--- config.mk ---
export PLATFORM = asap7
export DESIGN_NAME = smvm_result_collector
export DESIGN_NICKNAME = d
export VERILOG_FILES = /design/src/rtl/smvm_result_collector.sv
export SDC_FILE = /design/constraint.sdc
export NUM_CORES = 1
export LEC_CHECK = 0
export BUFFER_PORTS_ARGS = -buffer_cell BUFx2_ASAP7_75t_R
export CAP_MARGIN = 20
export CORE_UTILIZATION = 47
export CORNER = TC
export CTS_BUF_LIST = BUFx4_ASAP7_75t_R
export CTS_CLUSTER_DIAMETER = 20
export CTS_CLUSTER_SIZE = 30
export DETAILED_ROUTE_END_ITERATION = 8
export PLACE_DENSITY = 0.65
export SLEW_MARGIN = 20
export SYNTH_ARGS = -nofsm -noshare
export SYNTH_HDL_FRONTEND = slang
export SYNTH_SLANG_ARGS = --single-unit
export TNS_END_PERCENT = 50
--- constraint.sdc ---
# times in ps, capacitances in fF
create_clock -name clk -period 1146 [get_ports clk]
set_clock_uncertainty 20 [all_clocks]
set_input_delay 343.8 -clock clk [delete_from_list [all_inputs] [get_ports clk]]
set_output_delay 343.8 -clock clk [all_outputs]
set_load 3 [all_outputs]
--- src/rtl/smvm_result_collector.sv ---
`default_nettype none
// ============================================================================
// smvm_result_collector : buffers SMVM row results in a FIFO tagged by row.
// Revision 1.0
// ============================================================================
module smvm_result_collector #(
    parameter int DEPTH = 16
) (
    input  logic                   clk,
    input  logic                   rst_n,
    input  logic                   start_i,
    input  logic [7:0]             rows_in_i,
    input  logic                   clear_i,
    input  logic                   in_valid_i,
    input  logic [13:0]            data_in_i,
    input  logic                   out_ready_i,
    output logic                   out_valid_o,
    output logic [13:0]            data_out_o,
    output logic [6:0]             row_idx_o,
    output logic [$clog2(DEPTH):0] count_o,
    output logic                   busy_o,
    output logic                   done_o,
    output logic                   overflow_o
);
    localparam int AW = $clog2(DEPTH);

    typedef enum logic [1:0] {
        S_IDLE    = 2'd0,
        S_COLLECT = 2'd1,
        S_DRAIN   = 2'd2,
        S_DONE    = 2'd3
    } state_t;

    state_t        state_q, state_d;
    logic [7:0]    rows_q, rows_d;
    logic [7:0]    rcvd_q, rcvd_d;
    logic          overflow_q, overflow_d;
    logic [AW-1:0] wptr_q, rptr_q;
    logic [AW:0]   count_q;
    logic [20:0]   mem_q [DEPTH];
    logic [20:0]   head;
    logic          full, push, pop, drop;

    assign full = (count_q == (AW+1)'(DEPTH));
    assign pop  = (count_q != '0) && out_ready_i && !clear_i;
    // A full FIFO still accepts a push when the head leaves in the same cycle.
    assign push = (state_q == S_COLLECT) && in_valid_i && !clear_i && (!full || pop);
    assign drop = (state_q == S_COLLECT) && in_valid_i && full && !pop;

    always_comb begin
        state_d    = state_q;
        rows_d     = rows_q;
        rcvd_d     = rcvd_q;
        overflow_d = overflow_q;
        if (clear_i) begin
            state_d    = S_IDLE;
            rcvd_d     = '0;
            overflow_d = 1'b0;
        end else begin
            case (state_q)
                S_IDLE: begin
                    if (start_i) begin
                        if (rows_in_i != 8'd0) begin
                            rows_d     = rows_in_i;
                            rcvd_d     = '0;
                            overflow_d = 1'b0;
                            state_d    = S_COLLECT;
                        end else begin
                            state_d = S_DONE;
                        end
                    end
                end
                S_COLLECT: begin
                    if (in_valid_i) begin
                        rcvd_d = rcvd_q + 8'd1;
                        if (drop) overflow_d = 1'b1;
                        if (rcvd_q + 8'd1 == rows_q) state_d = S_DRAIN;
                    end
                end
                S_DRAIN: if (count_q == '0) state_d = S_DONE;
                S_DONE:  state_d = S_IDLE;
                default: state_d = S_IDLE;
            endcase
        end
    end

    always_ff @(posedge clk or negedge rst_n) begin
        if (!rst_n) begin
            state_q    <= S_IDLE;
            rows_q     <= '0;
            rcvd_q     <= '0;
            overflow_q <= 1'b0;
            wptr_q     <= '0;
            rptr_q     <= '0;
            count_q    <= '0;
        end else begin
            state_q    <= state_d;
            rows_q     <= rows_d;
            rcvd_q     <= rcvd_d;
            overflow_q <= overflow_d;
            if (clear_i) begin
                wptr_q  <= '0;
                rptr_q  <= '0;
                count_q <= '0;
            end else begin
                if (push) wptr_q <= wptr_q + 1'b1;
                if (pop)  rptr_q <= rptr_q + 1'b1;
                case ({push, pop})
                    2'b10:   count_q <= count_q + 1'b1;
                    2'b01:   count_q <= count_q - 1'b1;
                    default: count_q <= count_q;
                endcase
            end
        end
    end

    // Storage needs no reset: the head is masked whenever the FIFO is empty.
    always_ff @(posedge clk) begin
        if (push) mem_q[wptr_q] <= {rcvd_q[6:0], data_in_i};
    end

    assign head        = mem_q[rptr_q];
    assign out_valid_o = (count_q != '0);
    assign data_out_o  = out_valid_o ? head[13:0]  : '0;
    assign row_idx_o   = out_valid_o ? head[20:14] : '0;
    assign count_o     = count_q;
    assign busy_o      = (state_q == S_COLLECT) || (state_q == S_DRAIN);
    assign done_o      = (state_q == S_DONE);
    assign overflow_o  = overflow_q;

endmodule
`default_nettype wire

* Word-level counts from Yosys, hierarchy flattened *
Memories as Yosys holds them, arrays and structs flattened.
Cells that the tools add are included.

word-level totals
  bits in registers = 32
  bits in writable memories = 336
  input bits = 28
  output and inout bits = 30
  logic and storage cells = 79
  memories = 1

operators by class
  add/subtract/negate cells = 5
  equality and inequality tests = 13
  multiplexer cells = 28
  bitwise gates (word level) = 1
  reduce and logical (&&, ||, !) cells = 24

memories
  memory  words  bits a word  read ports  clocked after memory_dff  wr ports  line  source
  mem_q   16     21           1           0                         1         40    logic [20:0] mem_q [DEPTH];

operator list
  kind                 number
  $mux 8               4
  $mux 4               4
  $pmux 8 s2           1
  $ne 3x3->1 const B   5
  $mux 14              1
  $mux 2               6
  $reduce_and 4->1     3
  $pmux 5 s2           1
  $add 4x1->4 const B  2
  $add 8x1->8 const B  1
  $eq 8x8->1           1
  $pmux 2 s4           1
  $reduce_bool 8->1    1
  $logic_and 1x1->1    7
  $mux 1               7
  $mux 7               1
  $eq 2x2->1 const B   3
  $reduce_bool 3->1    2
  $add 5x1->5 const B  1
  $eq 5x5->1 const B   1
  $logic_not 5->1      1
  $mux 5               1
  $reduce_and 5->1     1
  $reduce_bool 5->1    1
  other kinds (9)      14

* Depth between registers and ports, before layout *
Gate-level depths: netlist of run 1.

  depth in word-level cells = 9
  mapped depth = 11
  mapped depth without buffers = 10

* Least setup slack after synthesis of run 1 *
Ideal clock, no wire load.

  path kind = input -> register
  start = input clear_i
  end = register count_q[3], in the netlist count_o[3]
  library setup time = 8.7 ps
  data arrival time = 665.9 ps
  data required time = 1,117.3 ps
  setup slack = 451.3 ps
  cell stages on the path = 11
  buffers on the path = 1
  path through = BUFx4f > INVx1 > AND4x1 > NOR2x1 > FAx1 > INVx1 > FAx1 > NOR2x1 > AO32x1 > AO21x1 > AO22x1

between the ends
  cells in the longest elaborated chain, start to end = 7
  elaborated cells between the ends (all ways) = 10
  those cells by class = 2 x eq/ne; 2 x mux; 6 x reduce/logical

ends and longest elaborated chain
  item                                             line    source
  start, declared                                  13      input logic clear_i,
  $logic_not 1->1                                  45, 47
  $logic_and 1x1->1                                45      assign pop = (count_q != '0) && out_ready_i && !clear_i;
  $logic_or 1x1->1                                 47      assign push = (state_q == S_COLLECT) && in_valid_i && !clear_i && (!full || pop);
  $logic_and 1x1->1                                47
  $eq 2x1->1 / $eq 2x2->1 (equally long branches)  108     case ({push, pop})
  $pmux 5 s2                                       108
  $mux 5                                           101     if (clear_i) begin
  end signal, assigned                             109     2'b10: count_q <= count_q + 1'b1;
  end signal, assigned                             110     2'b01: count_q <= count_q - 1'b1;
  end signal, assigned                             111     default: count_q <= count_q;
  end, declared                                    39      logic [AW:0] count_q;

Several ways; a longest one is shown, not always the timed one.
A chain may end at the register's enable or synchronous reset.

* Worst setup path in the final report of run 1 *
  start = register rptr_q[1]
  end = output data_out_o[11]

between the ends
  cells in the longest elaborated chain, start to end = 2

ends and longest elaborated chain
  item                    line  source
  start, declared         38    logic [AW-1:0] wptr_q, rptr_q;
  start signal, assigned  107   if (pop) rptr_q <= rptr_q + 1'b1;
  $mem_v2 16x21           --
  $mux 14                 124   assign data_out_o = out_valid_o ? head[13:0] : '0;
  end, declared           18    output logic [13:0] data_out_o,

No other way between the ends.

==> results of run 1 <==
==> flip-flops by register name, indices dropped and copies added, names as in the netlist <==
signal	flops
count_o	5
state_q	2
mem_q	336
overflow_o	1
rptr_q	4
wptr_q	4
rcvd_q	8
rows_q	8
==> power groups by stage <==
| stage | Combinational (mW) | Sequential [mW] | Clock, mW |
|---|---|---|---|
| floorplan | 0.319 | 0.483 | 0 |
| global route | 0.385 | 0.478 | 0.159 |
| CTS | 0.366 | 0.474 | 0.150 |
| finish | 0.369 | 0.474 | 0.148 |
| detailed placement | 0.365 | 0.491 | 0 |
| global placement | 0.363 | 0.490 | 0 |
==> layout make-up <==
cell class / count / area (um2)
Fill cell: 2827 / 293.2
Multi-Input combinational cell: 1336 / 128.6
Sequential cell: 368 / 110.1
Inverter: 203 / 8.967
Timing Repair Buffer: 68 / 5.759
Tap cell: 174 / 5.074
Clock buffer: 20 / 2.041
Tie cell: 32 / 1.400
Clock inverter: 1 / 0.4374
==> Yosys cell counts, types with 2 or more instances <==
cell type | number | area share
NOR2x2 | 8 | 0.0044
BUFx6f | 21 | 0.012
DFFHQNx1 | 336 | 0.37
AO21x2 | 40 | 0.015
AO32x1 | 3 | 0.0013
OR4x1 | 8 | 0.0031
DFFASRHQNx1 | 32 | 0.046
AND2x2 | 127 | 0.042
BUFx12f | 4 | 0.0040
OR2x2 | 8 | 0.0027
INVx1 | 201 | 0.033
BUFx2 | 125 | 0.035
OA211x2 | 175 | 0.077
NOR3x1 | 2 | 0.0012
NOR2x1 | 135 | 0.045
OR3x1 | 140 | 0.046
BUFx3 | 20 | 0.0066
NAND2x1 | 231 | 0.077
OR2x6 | 12 | 0.0080
OA21x2 | 138 | 0.053
AND4x1 | 6 | 0.0023
XNOR2x2 | 8 | 0.0049
AO22x1 | 2 | 0.00099
BUFx4f | 11 | 0.0049
AND3x1 | 56 | 0.019
AO21x1 | 208 | 0.069
AOI21x1 | 10 | 0.0044
OAI21x1 | 9 | 0.0040
FAx1 | 2 | 0.0015
==> layer usage <==
layer	track usage	vias to the layer above	routed length (um)
M5	0.01230	0	84
M1	-	6731	-
M6	0	0	0
M2	0.2481	9985	2340
M7	0	-	0
M4	0.01662	84	461
M3	0.2013	888	2707
==> path summary, 6_finish.rpt <==
kind                                   to  cells after the start  slack (ps)
setup / recovery           data_out_o[11]                      8         191
hold / removal              mem_q[10][18]                      1          32
setup reg to reg              mem_q[7][2]                      6         586
hold reg to reg             mem_q[10][18]                      1          32
max in group asynchronous       rptr_q[3]                      1         839
min in group asynchronous      count_o[1]                      1         228
==> cells by family (layout without fill, tap and decap cells) <==
kind of cell	after synthesis	after routing	synth area share
compound gates	589	589	0.2287
xor+xnor	9	9	0.005470
fa+ha+maj	2	2	0.001547
buf+inv	384	292	0.09547
flops	368	368	0.4172
other cells	1	32	0.0001657
simple gates	736	736	0.2514
==> per-stage QoR <==
step,util,hold slack [ps],area [um2]
2_1_floorplan,-,32.07,265.3
3_3_place_gp,0.4669,33.31,259.4
3_5_place_dp,0.4669,33.82,259.4
4_1_cts,0.4714,32.44,261.9
5_1_grt,0.4722,34.10,262.3
6_report,0.4722,32.07,262.3
==> impl_metrics.tcl, run 1 <==
set metrics [dict create \
    status "completed" \
    syn_inst 2089 \
    route.detailed.drc 0 \
    drt_iter0_drc 348 \
    num_vias 17690 \
    grt_pass1_wl_mm 8.475 \
    critPathMaxStageDelay_ps 85 \
    die_width_um 25.70 \
    cts_resized 0 \
    worstHoldPathType "flop to flop" \
    die_area_um2 660.2 \
    grtUsageTotal 0.09869 \
    final_cell_mix "DFFHQNx1, NAND2x1, AO21x1" \
    seq_power_share 0.479 \
    worst_setup_path_end_kind "output port" \
    synthFlopType "DFFHQNx1" \
    area_growth_pct -0.5911 \
    diodes 0 \
    ys_types 40 \
    finalWeightedCongestion 0.5469 \
    path_cells "BUFx6f > INVx2 > BUFx3 > OA211x2 > OR3x1 > AND3x1 > OA21x2 > BUFx2" \
    required_ps 782 \
    crit_type "flop to output port" \
    ys_seq_area_frac 0.4172 \
    drv_cap 0 \
    finalPower_mw 0.9910 \
    ys_warn_count 1 \
    path_delay_family "buffers and inverters" \
    fin_cells 2202 \
    wl_per_cell_um 2.540 \
    finalMaxSlewViolations 0 \
    gr-total-overflow 0 \
    crit_path_start "rptr_q[1]" \
    dpl.cell_count 2180 \
    clockBufferDepth 3 \
    syn_avg_cell_area_um2 0.1263 \
    power.leakage_nw 231.0 \
    setup_viol 0 \
    period_share 0.8336 \
    first_pass_iters 4 \
    ys_seq_elements 368 \
    fin_tns_setup_ps 0 \
    h-tree-depth 1 \
    grt_start_max_net_pins 119 \
    pre_cts_ws_ps 328.3 \
    rsz0062_at_grt "false" \
    via_per_inst 8.033 \
    crit_path_start_kind "flop" \
    io_pins 58 \
    pwr-share-clk 0.149 \
    worstPathArrival_ps 591 \
    power.share.switching 0.3299 \
    cts_hold_buf 0 \
    clk_latency_ps 110 \
    async_flop_share 0.08696 \
    worstPathMaxFanout 86 \
    clock_sinks 368 \
    vdd_drop_max_mv 1.365 \
    critPathSlowestCell "INVx2" \
    cts_tree "built" \
    reg2reg_from "state_q[1]" \
    cts_made_buffers 16 \
    layout_commonest_cell "DFFHQNx1" \
    period_needed_ps 955.3 \
    start_util 0.4750 \
    path_buf_inv 4 \
    min-delay-start "mem_q[10][18]" \
    ant_nets 0 \
    postCtsSetupRepairBufs 0 \
    grt_pass1_vias 15520 \
    timing.final.ws_setup_ps 190.7 \
    hold_viol_final 0 \
    p_int_mw 0.6638 \
    syn_area_um2 263.9 \
    clock.fmax_mhz 1047 \
    cts_root_buffer "BUFx4" \
    slew_headroom 0.2929 \
    rows 87 \
    die_height_um 25.70 \
    routed_wirelength_mm 5.593 \
    drive_gt1_frac 0.3023 \
    nets 2055 \
    path_clk_slew_ps 54 \
    tightest_slew_ps 226.3 \
    power_density_nw_per_um2 3778 \
    p_comb_frac 0.372 \
    post-dp-hpwl_mm 3.357 \
    port_buffers 57 \
    p_sw_mw 0.3269 \
    core_um2 555.6 \
]
Power figures use the tool's default switching activity.
==> inputs of run 2 (changes only) <==
--- a/config.mk
+++ b/config.mk
@@ -5,6 +5,7 @@
 export SDC_FILE = /design/constraint.sdc
 export NUM_CORES = 1
 export LEC_CHECK = 0
+export ABC_AREA = 1
 export BUFFER_PORTS_ARGS = -buffer_cell BUFx2_ASAP7_75t_R
 export CAP_MARGIN = 20
 export CORE_UTILIZATION = 47
==> constraint.sdc (replaced) <==
# times in ps, capacitances in fF
create_clock -name clk -period 950 [get_ports clk]
set_clock_uncertainty 20 [all_clocks]
set_input_delay 285 -clock clk [delete_from_list [all_inputs] [get_ports clk]]
set_output_delay 285 -clock clk [all_outputs]
set_load 3 [all_outputs]
==> run 2 against run 1 <==
Effect of this change:
- register-to-register slack got worse by 150 ps
- largest cell class unchanged
- worst setup slack lost 75 ps
- cell area is 1.2% higher
- die area grew 0.36%
- via count increased by 4.1%
- count of clock-buffer cells in the layout unchanged
- synthesized cell count down 5.2%
- combinational power shrank 43%
- critical endpoint is now row_idx_o[5]
- wire length grew 12%
- hold slack got worse by 3.0 ps
- sequential share of layout area down 0.49 points
- total power shrank 7.1%
==> impl_metrics.tcl, run 2 <==
set metrics [dict create \
    syn_inst 1980 \
    cpMostUsedCell "AO21x1" \
    period_share 0.8782 \
    slew_headroom 0.2148 \
    layout_commonest_cell "OAI21x1" \
    worst_setup_path_end_kind "output port" \
    required_ps 645 \
    dr_wl_m3_mm 3.149 \
    core_um2 556.9 \
    dr_wl_m4_um 606 \
    synth_comb_area_leader "compound AO/OA/AOI/OAI gates" \
    fin_tns_setup_ps 0 \
    grtUsageTotal 0.1110 \
    drive_gt1_frac 0.1300 \
    post-dp-hpwl_mm 3.720 \
    final_area_um2 265.4 \
    synth_adder_area_share 0.001541 \
    worstPathArrival_ps 529 \
    timing.final.ws_setup_ps 115.7 \
    pre_cts_ws_ps 233.1 \
    status "completed" \
    num_vias 18420 \
    drv_cap 0 \
    period_needed_ps 834.3 \
    worstPathMaxFanout 55 \
    cts_hold_buf 0 \
    synth_xor_area_frac 0.009686 \
    start_util 0.4757 \
    path_buf_inv 3 \
    final_cell_mix "OAI21x1, DFFHQNx1, NAND2x1" \
    dpl_cell_area_um2 262.5 \
    ys_types 38 \
    yosys.area_share.simple 0.1838 \
    io_pins 58 \
    grt_start_max_net_pins 169 \
    drt_iter0_drc 440 \
    grt_pass1_wl_mm 9.454 \
    die_width_um 25.74 \
    synth_top_area_cell "DFFHQNx1" \
    port_buffers 57 \
    diodes 0 \
    setup_viol 0 \
    largest_reg_flops 336 \
    nets 1943 \
    synth_area_leaders "DFFHQNx1, OAI21x1, OR4x1" \
    yosysTopAreaCellShare 0.3698 \
    finalWeightedCongestion 0.5654 \
    clockBufferDepth 3 \
    p_comb_frac 0.229 \
    largestRegisters "mem_q (336), rcvd_q (8), rows_q (8)" \
    h-tree-depth 1 \
    clock_sinks 368 \
    worstHoldPathType "flop to flop" \
    grt_pass1_vias 16550 \
    die_area_um2 662.6 \
    finalPower_mw 0.9206 \
    rsz0062_at_grt "false" \
    vdd_drop_max_mv 1.078 \
    route.detailed.drc 0 \
    crit_path_start_kind "flop" \
    synth_commonest_cells "OAI21x1, DFFHQNx1, NAND2x1" \
    cts_tree "built" \
    tightest_slew_ps 251.3 \
    wl_m2_mm 2.416 \
    cts_root_buffer "BUFx4" \
    power.share.switching 0.3107 \
    pwr-share-clk 0.195 \
    gr-total-overflow 0 \
    die_height_um 25.74 \
    critPathSlowestCell "DFFASRHQNx1" \
    top_register "mem_q" \
    critPathMaxStageDelay_ps 93 \
    via_per_inst 8.811 \
    synth_compound_gate_area_share 0.2983 \
    clk_latency_ps 110 \
    routed_wirelength_mm 6.276 \
    cts_made_buffers 16 \
    synth.most_common_cell "OAI21x1" \
    wl_per_cell_um 3.003 \
    power.leakage_nw 252.9 \
    p_sw_mw 0.2861 \
    path_clk_slew_ps 55 \
    finalMaxSlewViolations 0 \
    first_pass_iters 4 \
    synthFlopType "DFFHQNx1" \
    syn_area_um2 264.9 \
    p_int_mw 0.6343 \
    power_density_nw_per_um2 3468 \
    area.sequential_um2 110.1 \
    ys_seq_area_frac 0.4156 \
    postCtsSetupRepairBufs 0 \
    clock.fmax_mhz 1199 \
    async_flop_share 0.08696 \
    rows 87 \
    hold_viol_final 0 \
    multi_input_area_um2 130.7 \
    crit_type "flop to output port" \
    syn_avg_cell_area_um2 0.1338 \
    path_delay_family "buffers and inverters" \
    seq_power_share 0.576 \
    ant_nets 0 \
    cts_resized 0 \
    fillers 2779 \
    ys_seq_elements 368 \
    area_growth_pct 0.1978 \
    ys_warn_count 1 \
    path_cells "INVx2 > BUFx6f > AO21x1 > AO21x1 > AO221x1 > AOI21x1 > BUFx2" \
]
[run 2: cell count changes after synthesis, moves of 35 or more]
cell     change
AND2x2     -122
NOR2x1     -113
NAND2x1     -52
AO221x1     +42
OAI21x1    +330
INVx1       -35
AND3x1      -39
AO21x2      -40
BUFx2       +37
OA21x2     -114
OR3x1       -41
OR4x1      +162
OA211x2    -102
[run 2: power groups by stage]
| stage | Sequential (mW) | Combinational (mW) | Clock, mW |
|---|---|---|---|
| after global placement | 0.550 | 0.207 | 0 |
| after CTS | 0.530 | 0.209 | 0.180 |
| after detailed placement | 0.551 | 0.209 | 0 |
| after global routing | 0.533 | 0.221 | 0.191 |
| final | 0.530 | 0.211 | 0.179 |
| after floorplan | 0.545 | 0.186 | 0 |
[run 2: cells by family (layout without fill, tap and decap cells)]
kind of cell    after synthesis  count (layout)
buf+inv                     377             282
xor+xnor                     16              16
simple gates                513             513
fa+ha+maj                     2               2
compound gates              703             703
flops                       368             368
other cells                   1              32
[run 2: layer usage]
metal | part of all wire | GRT usage | vias up
M1 | - | - | 6763
M2 | 0.38 | 0.2729 | 10460
M3 | 0.50 | 0.2309 | 1115
M4 | 0.097 | 0.01992 | 73
M5 | 0.016 | 0.01320 | 2
M6 | 0.00048 | 0 | 0
M7 | 0 | 0 | -
[run 2: final cells by class]
class | instances | share of cell area
Inverter | 171 | 0.02911
Timing Repair Buffer | 90 | 0.03005
Tie cell | 32 | 0.005273
Clock inverter | 1 | 0.001648
Sequential cell | 368 | 0.4148
Tap cell | 174 | 0.01911
Clock buffer | 20 | 0.007690
Multi-Input combinational cell | 1234 | 0.4923
[run 2: final timing paths]
kind                                end  slack [ps]  cells after the start    startpoint
setup / recovery           row_idx_o[5]         116                      7     rptr_q[1]
min in group asynchronous     rows_q[3]         175                      1         rst_n
setup reg to reg           mem_q[11][2]         440                     11    state_q[0]
hold / removal             mem_q[8][12]          29                      1  mem_q[8][12]
max in group asynchronous     rptr_q[2]         703                      1         rst_n
hold reg to reg            mem_q[8][12]          29                      1  mem_q[8][12]
[run 2: stage by stage]
stage          utilization  instances  hold slack, ps
3_5_place_dp        0.4714       2068           30.81
2_1_floorplan            -       2011           29.29
4_1_cts             0.4759       2089           29.49
6_report            0.4767       2090           29.07
5_1_grt             0.4767       2090           30.68
3_3_place_gp        0.4709       2066           30.29
[run 2: worst register-to-register path: stages, from the launching register on]
cell and delay, ps:
DFFASRHQNx1 88, INVx2 25, AND3x4 34, AND2x4 26, INVx4 13, NOR2x2 20
NAND2x2 26, NOR2x2 21, INVx5 38, NOR2x2 103, NAND2x1 70, OAI21x1 18
==> inputs of run 3 (changes only) <==
--- a/config.mk
+++ b/config.mk
@@ -8,6 +8,7 @@
 export ABC_AREA = 1
 export BUFFER_PORTS_ARGS = -buffer_cell BUFx2_ASAP7_75t_R
 export CAP_MARGIN = 20
+export CORE_ASPECT_RATIO = 0.6
 export CORE_UTILIZATION = 47
 export CORNER = TC
 export CTS_BUF_LIST = BUFx4_ASAP7_75t_R
==> run 3 against run 2 <==
Effect of this change:
- worst setup slack got worse by 51 ps
- combinational power is 5% higher
- non-clock buffer count is 8 higher
- critical endpoint is now data_out_o[11]
==> impl_metrics.tcl, run 3 (synthesis results as in run 2) <==
set metrics [dict create \
    reg2reg_from "wptr_q[1]" \
    cts_hold_buf 0 \
    worst_setup_path_end_kind "output port" \
    via_per_inst 9.204 \
    top_register "mem_q" \
    drv_cap 0 \
    pre_cts_ws_ps 206.2 \
    cts_root_buffer "BUFx4" \
    grt_start_max_net_pins 155 \
    nets 1951 \
    diodes 0 \
    layout_commonest_cell "OAI21x1" \
    num_vias 19260 \
    vdd_drop_max_mv 1.223 \
    finalWeightedCongestion 0.5681 \
    area_growth_pct 0.6987 \
    h-tree-depth 1 \
    clock.fmax_mhz 1129 \
    clock_sinks 368 \
    ant_nets 0 \
    rsz0062_at_grt "false" \
    port_buffers 57 \
    post-dp-hpwl_mm 4.006 \
    finalMaxSlewViolations 0 \
    grtUsageTotal 0.1178 \
    period_needed_ps 885.4 \
    gr-total-overflow 0 \
    die_area_um2 665.7 \
    crit_path_start_kind "flop" \
    largestRegisters "mem_q (336), rcvd_q (8), rows_q (8)" \
    min-delay-start "mem_q[4][7]" \
    worstPathMaxFanout 75 \
    setup_viol 0 \
    fin_tns_setup_ps 0 \
    hold_slack_ps 29.22 \
    critPathMaxStageDelay_ps 78 \
    drive_gt1_frac 0.1340 \
    clk_latency_ps 108 \
    path_clk_slew_ps 58 \
    period_share 0.9320 \
    r2r_slack_ps 410 \
    route.detailed.drc 0 \
    cts_resized 0 \
    worst_r2r_path_depth 6 \
    grt_pass1_wl_mm 9.855 \
    path_cells "BUFx6f > INVx2 > BUFx6f > AO21x1 > AO21x1 > AO221x1 > AOI21x1 > BUFx2" \
    fillers 2648 \
    dpl_cell_area_um2 262.9 \
    clockBufferDepth 3 \
    crit_type "flop to output port" \
    final_cell_mix "OAI21x1, DFFHQNx1, NAND2x1" \
    hold_viol_final 0 \
    dpl.cell_count 2066 \
    worst_r2r_endpoint "mem_q[1][12]" \
    power.leakage_nw 257.1 \
    drt_iter0_drc 498 \
    worstHoldPathType "flop to flop" \
    first_pass_iters 4 \
    status "completed" \
    routed_wirelength_mm 6.689 \
    crit_path_start "rptr_q[1]" \
    largest_reg_flops 336 \
    power_density_nw_per_um2 3492 \
    io_pins 58 \
    start_util 0.4783 \
    required_ps 645 \
    final_area_um2 266.8 \
    cts_tree "built" \
    cts_made_buffers 16 \
    core_um2 553.9 \
    slew_headroom 0.1681 \
    tightest_slew_ps 266.2 \
    hold_depth 1 \
    postCtsSetupRepairBufs 0 \
    wl_per_cell_um 3.196 \
    fin_cells 2093 \
    hold_end "mem_q[4][7]" \
    critPathSlowestCell "INVx2" \
    die_height_um 20.39 \
    grt_pass1_vias 16560 \
    worstPathArrival_ps 580 \
    timing.final.ws_setup_ps 64.59 \
    rows 67 \
    die_width_um 32.65 \
]
==> run 3: cell count changes in the layout (fill, tap and decap cells not counted), sizes merged <==
cell / delta
BUF: +9
==> run 3: layout make-up <==
| type | count | area, um2 | share of cell area |
|---|---|---|---|
| Clock buffer | 21 | 2.143 | 0.008034 |
| Timing Repair Buffer | 98 | 9.375 | 0.03514 |
| Tap cell | 168 | 4.899 | 0.01836 |
| Inverter | 171 | 7.727 | 0.02897 |
| Multi-Input combinational cell | 1234 | 130.7 | 0.4899 |
| Sequential cell | 368 | 110.1 | 0.4127 |
| Tie cell | 32 | 1.400 | 0.005247 |
| Clock inverter | 1 | 0.4374 | 0.001640 |
==> run 3: how the worst max path moves through the flow <==
| stage | slack [ps] | cells after the start | endpoint |
|---|---|---|---|
| 2_1_floorplan | 307 | 13 | count_o[3] |
| 3_3_place_gp | 211 | 8 | data_out_o[2] |
| 3_5_place_dp | 206 | 8 | data_out_o[2] |
| 4_1_cts | 81 | 8 | data_out_o[2] |
| 5_1_grt | 44 | 8 | data_out_o[10] |
| 6_report | 65 | 8 | data_out_o[11] |
==> run 3: report_power, final <==
part           switching (mW)  total, mW  leakage, nW  internal [mW]
Clock                   0.140      0.183         2.92         0.0428
Combinational           0.127      0.221          177         0.0941
Sequential             0.0277      0.528         77.2          0.500
Total                   0.294      0.931          257          0.637
==> run 3: metrics by stage <==
| stage | power [mW] | utilization |
|---|---|---|
| floorplan | 0.7310 | - |
| global placement | 0.7639 | 0.4742 |
| detailed placement | 0.7659 | 0.4747 |
| CTS | 0.9286 | 0.4794 |
| global route | 0.9554 | 0.4816 |
| finish | 0.9315 | 0.4816 |
==> run 3: layer usage <==
layer | up-vias | wire, um | global-route usage
M4 | 114 | 960 | 0.04204
M7 | - | 0 | 0
M3 | 1587 | 2932 | 0.2164
M1 | 6780 | - | -
M2 | 10780 | 2679 | 0.3061
M6 | 0 | 15 | 0.0002778
M5 | 2 | 101 | 0.01096
==> run 3: critical path, delay by kind of cell (launching register included) <==
kind                   cells  cell delay [ps]
AOI/OAI and AO/OA          4              123
buffers and inverters      4              217
DFF                        1               68
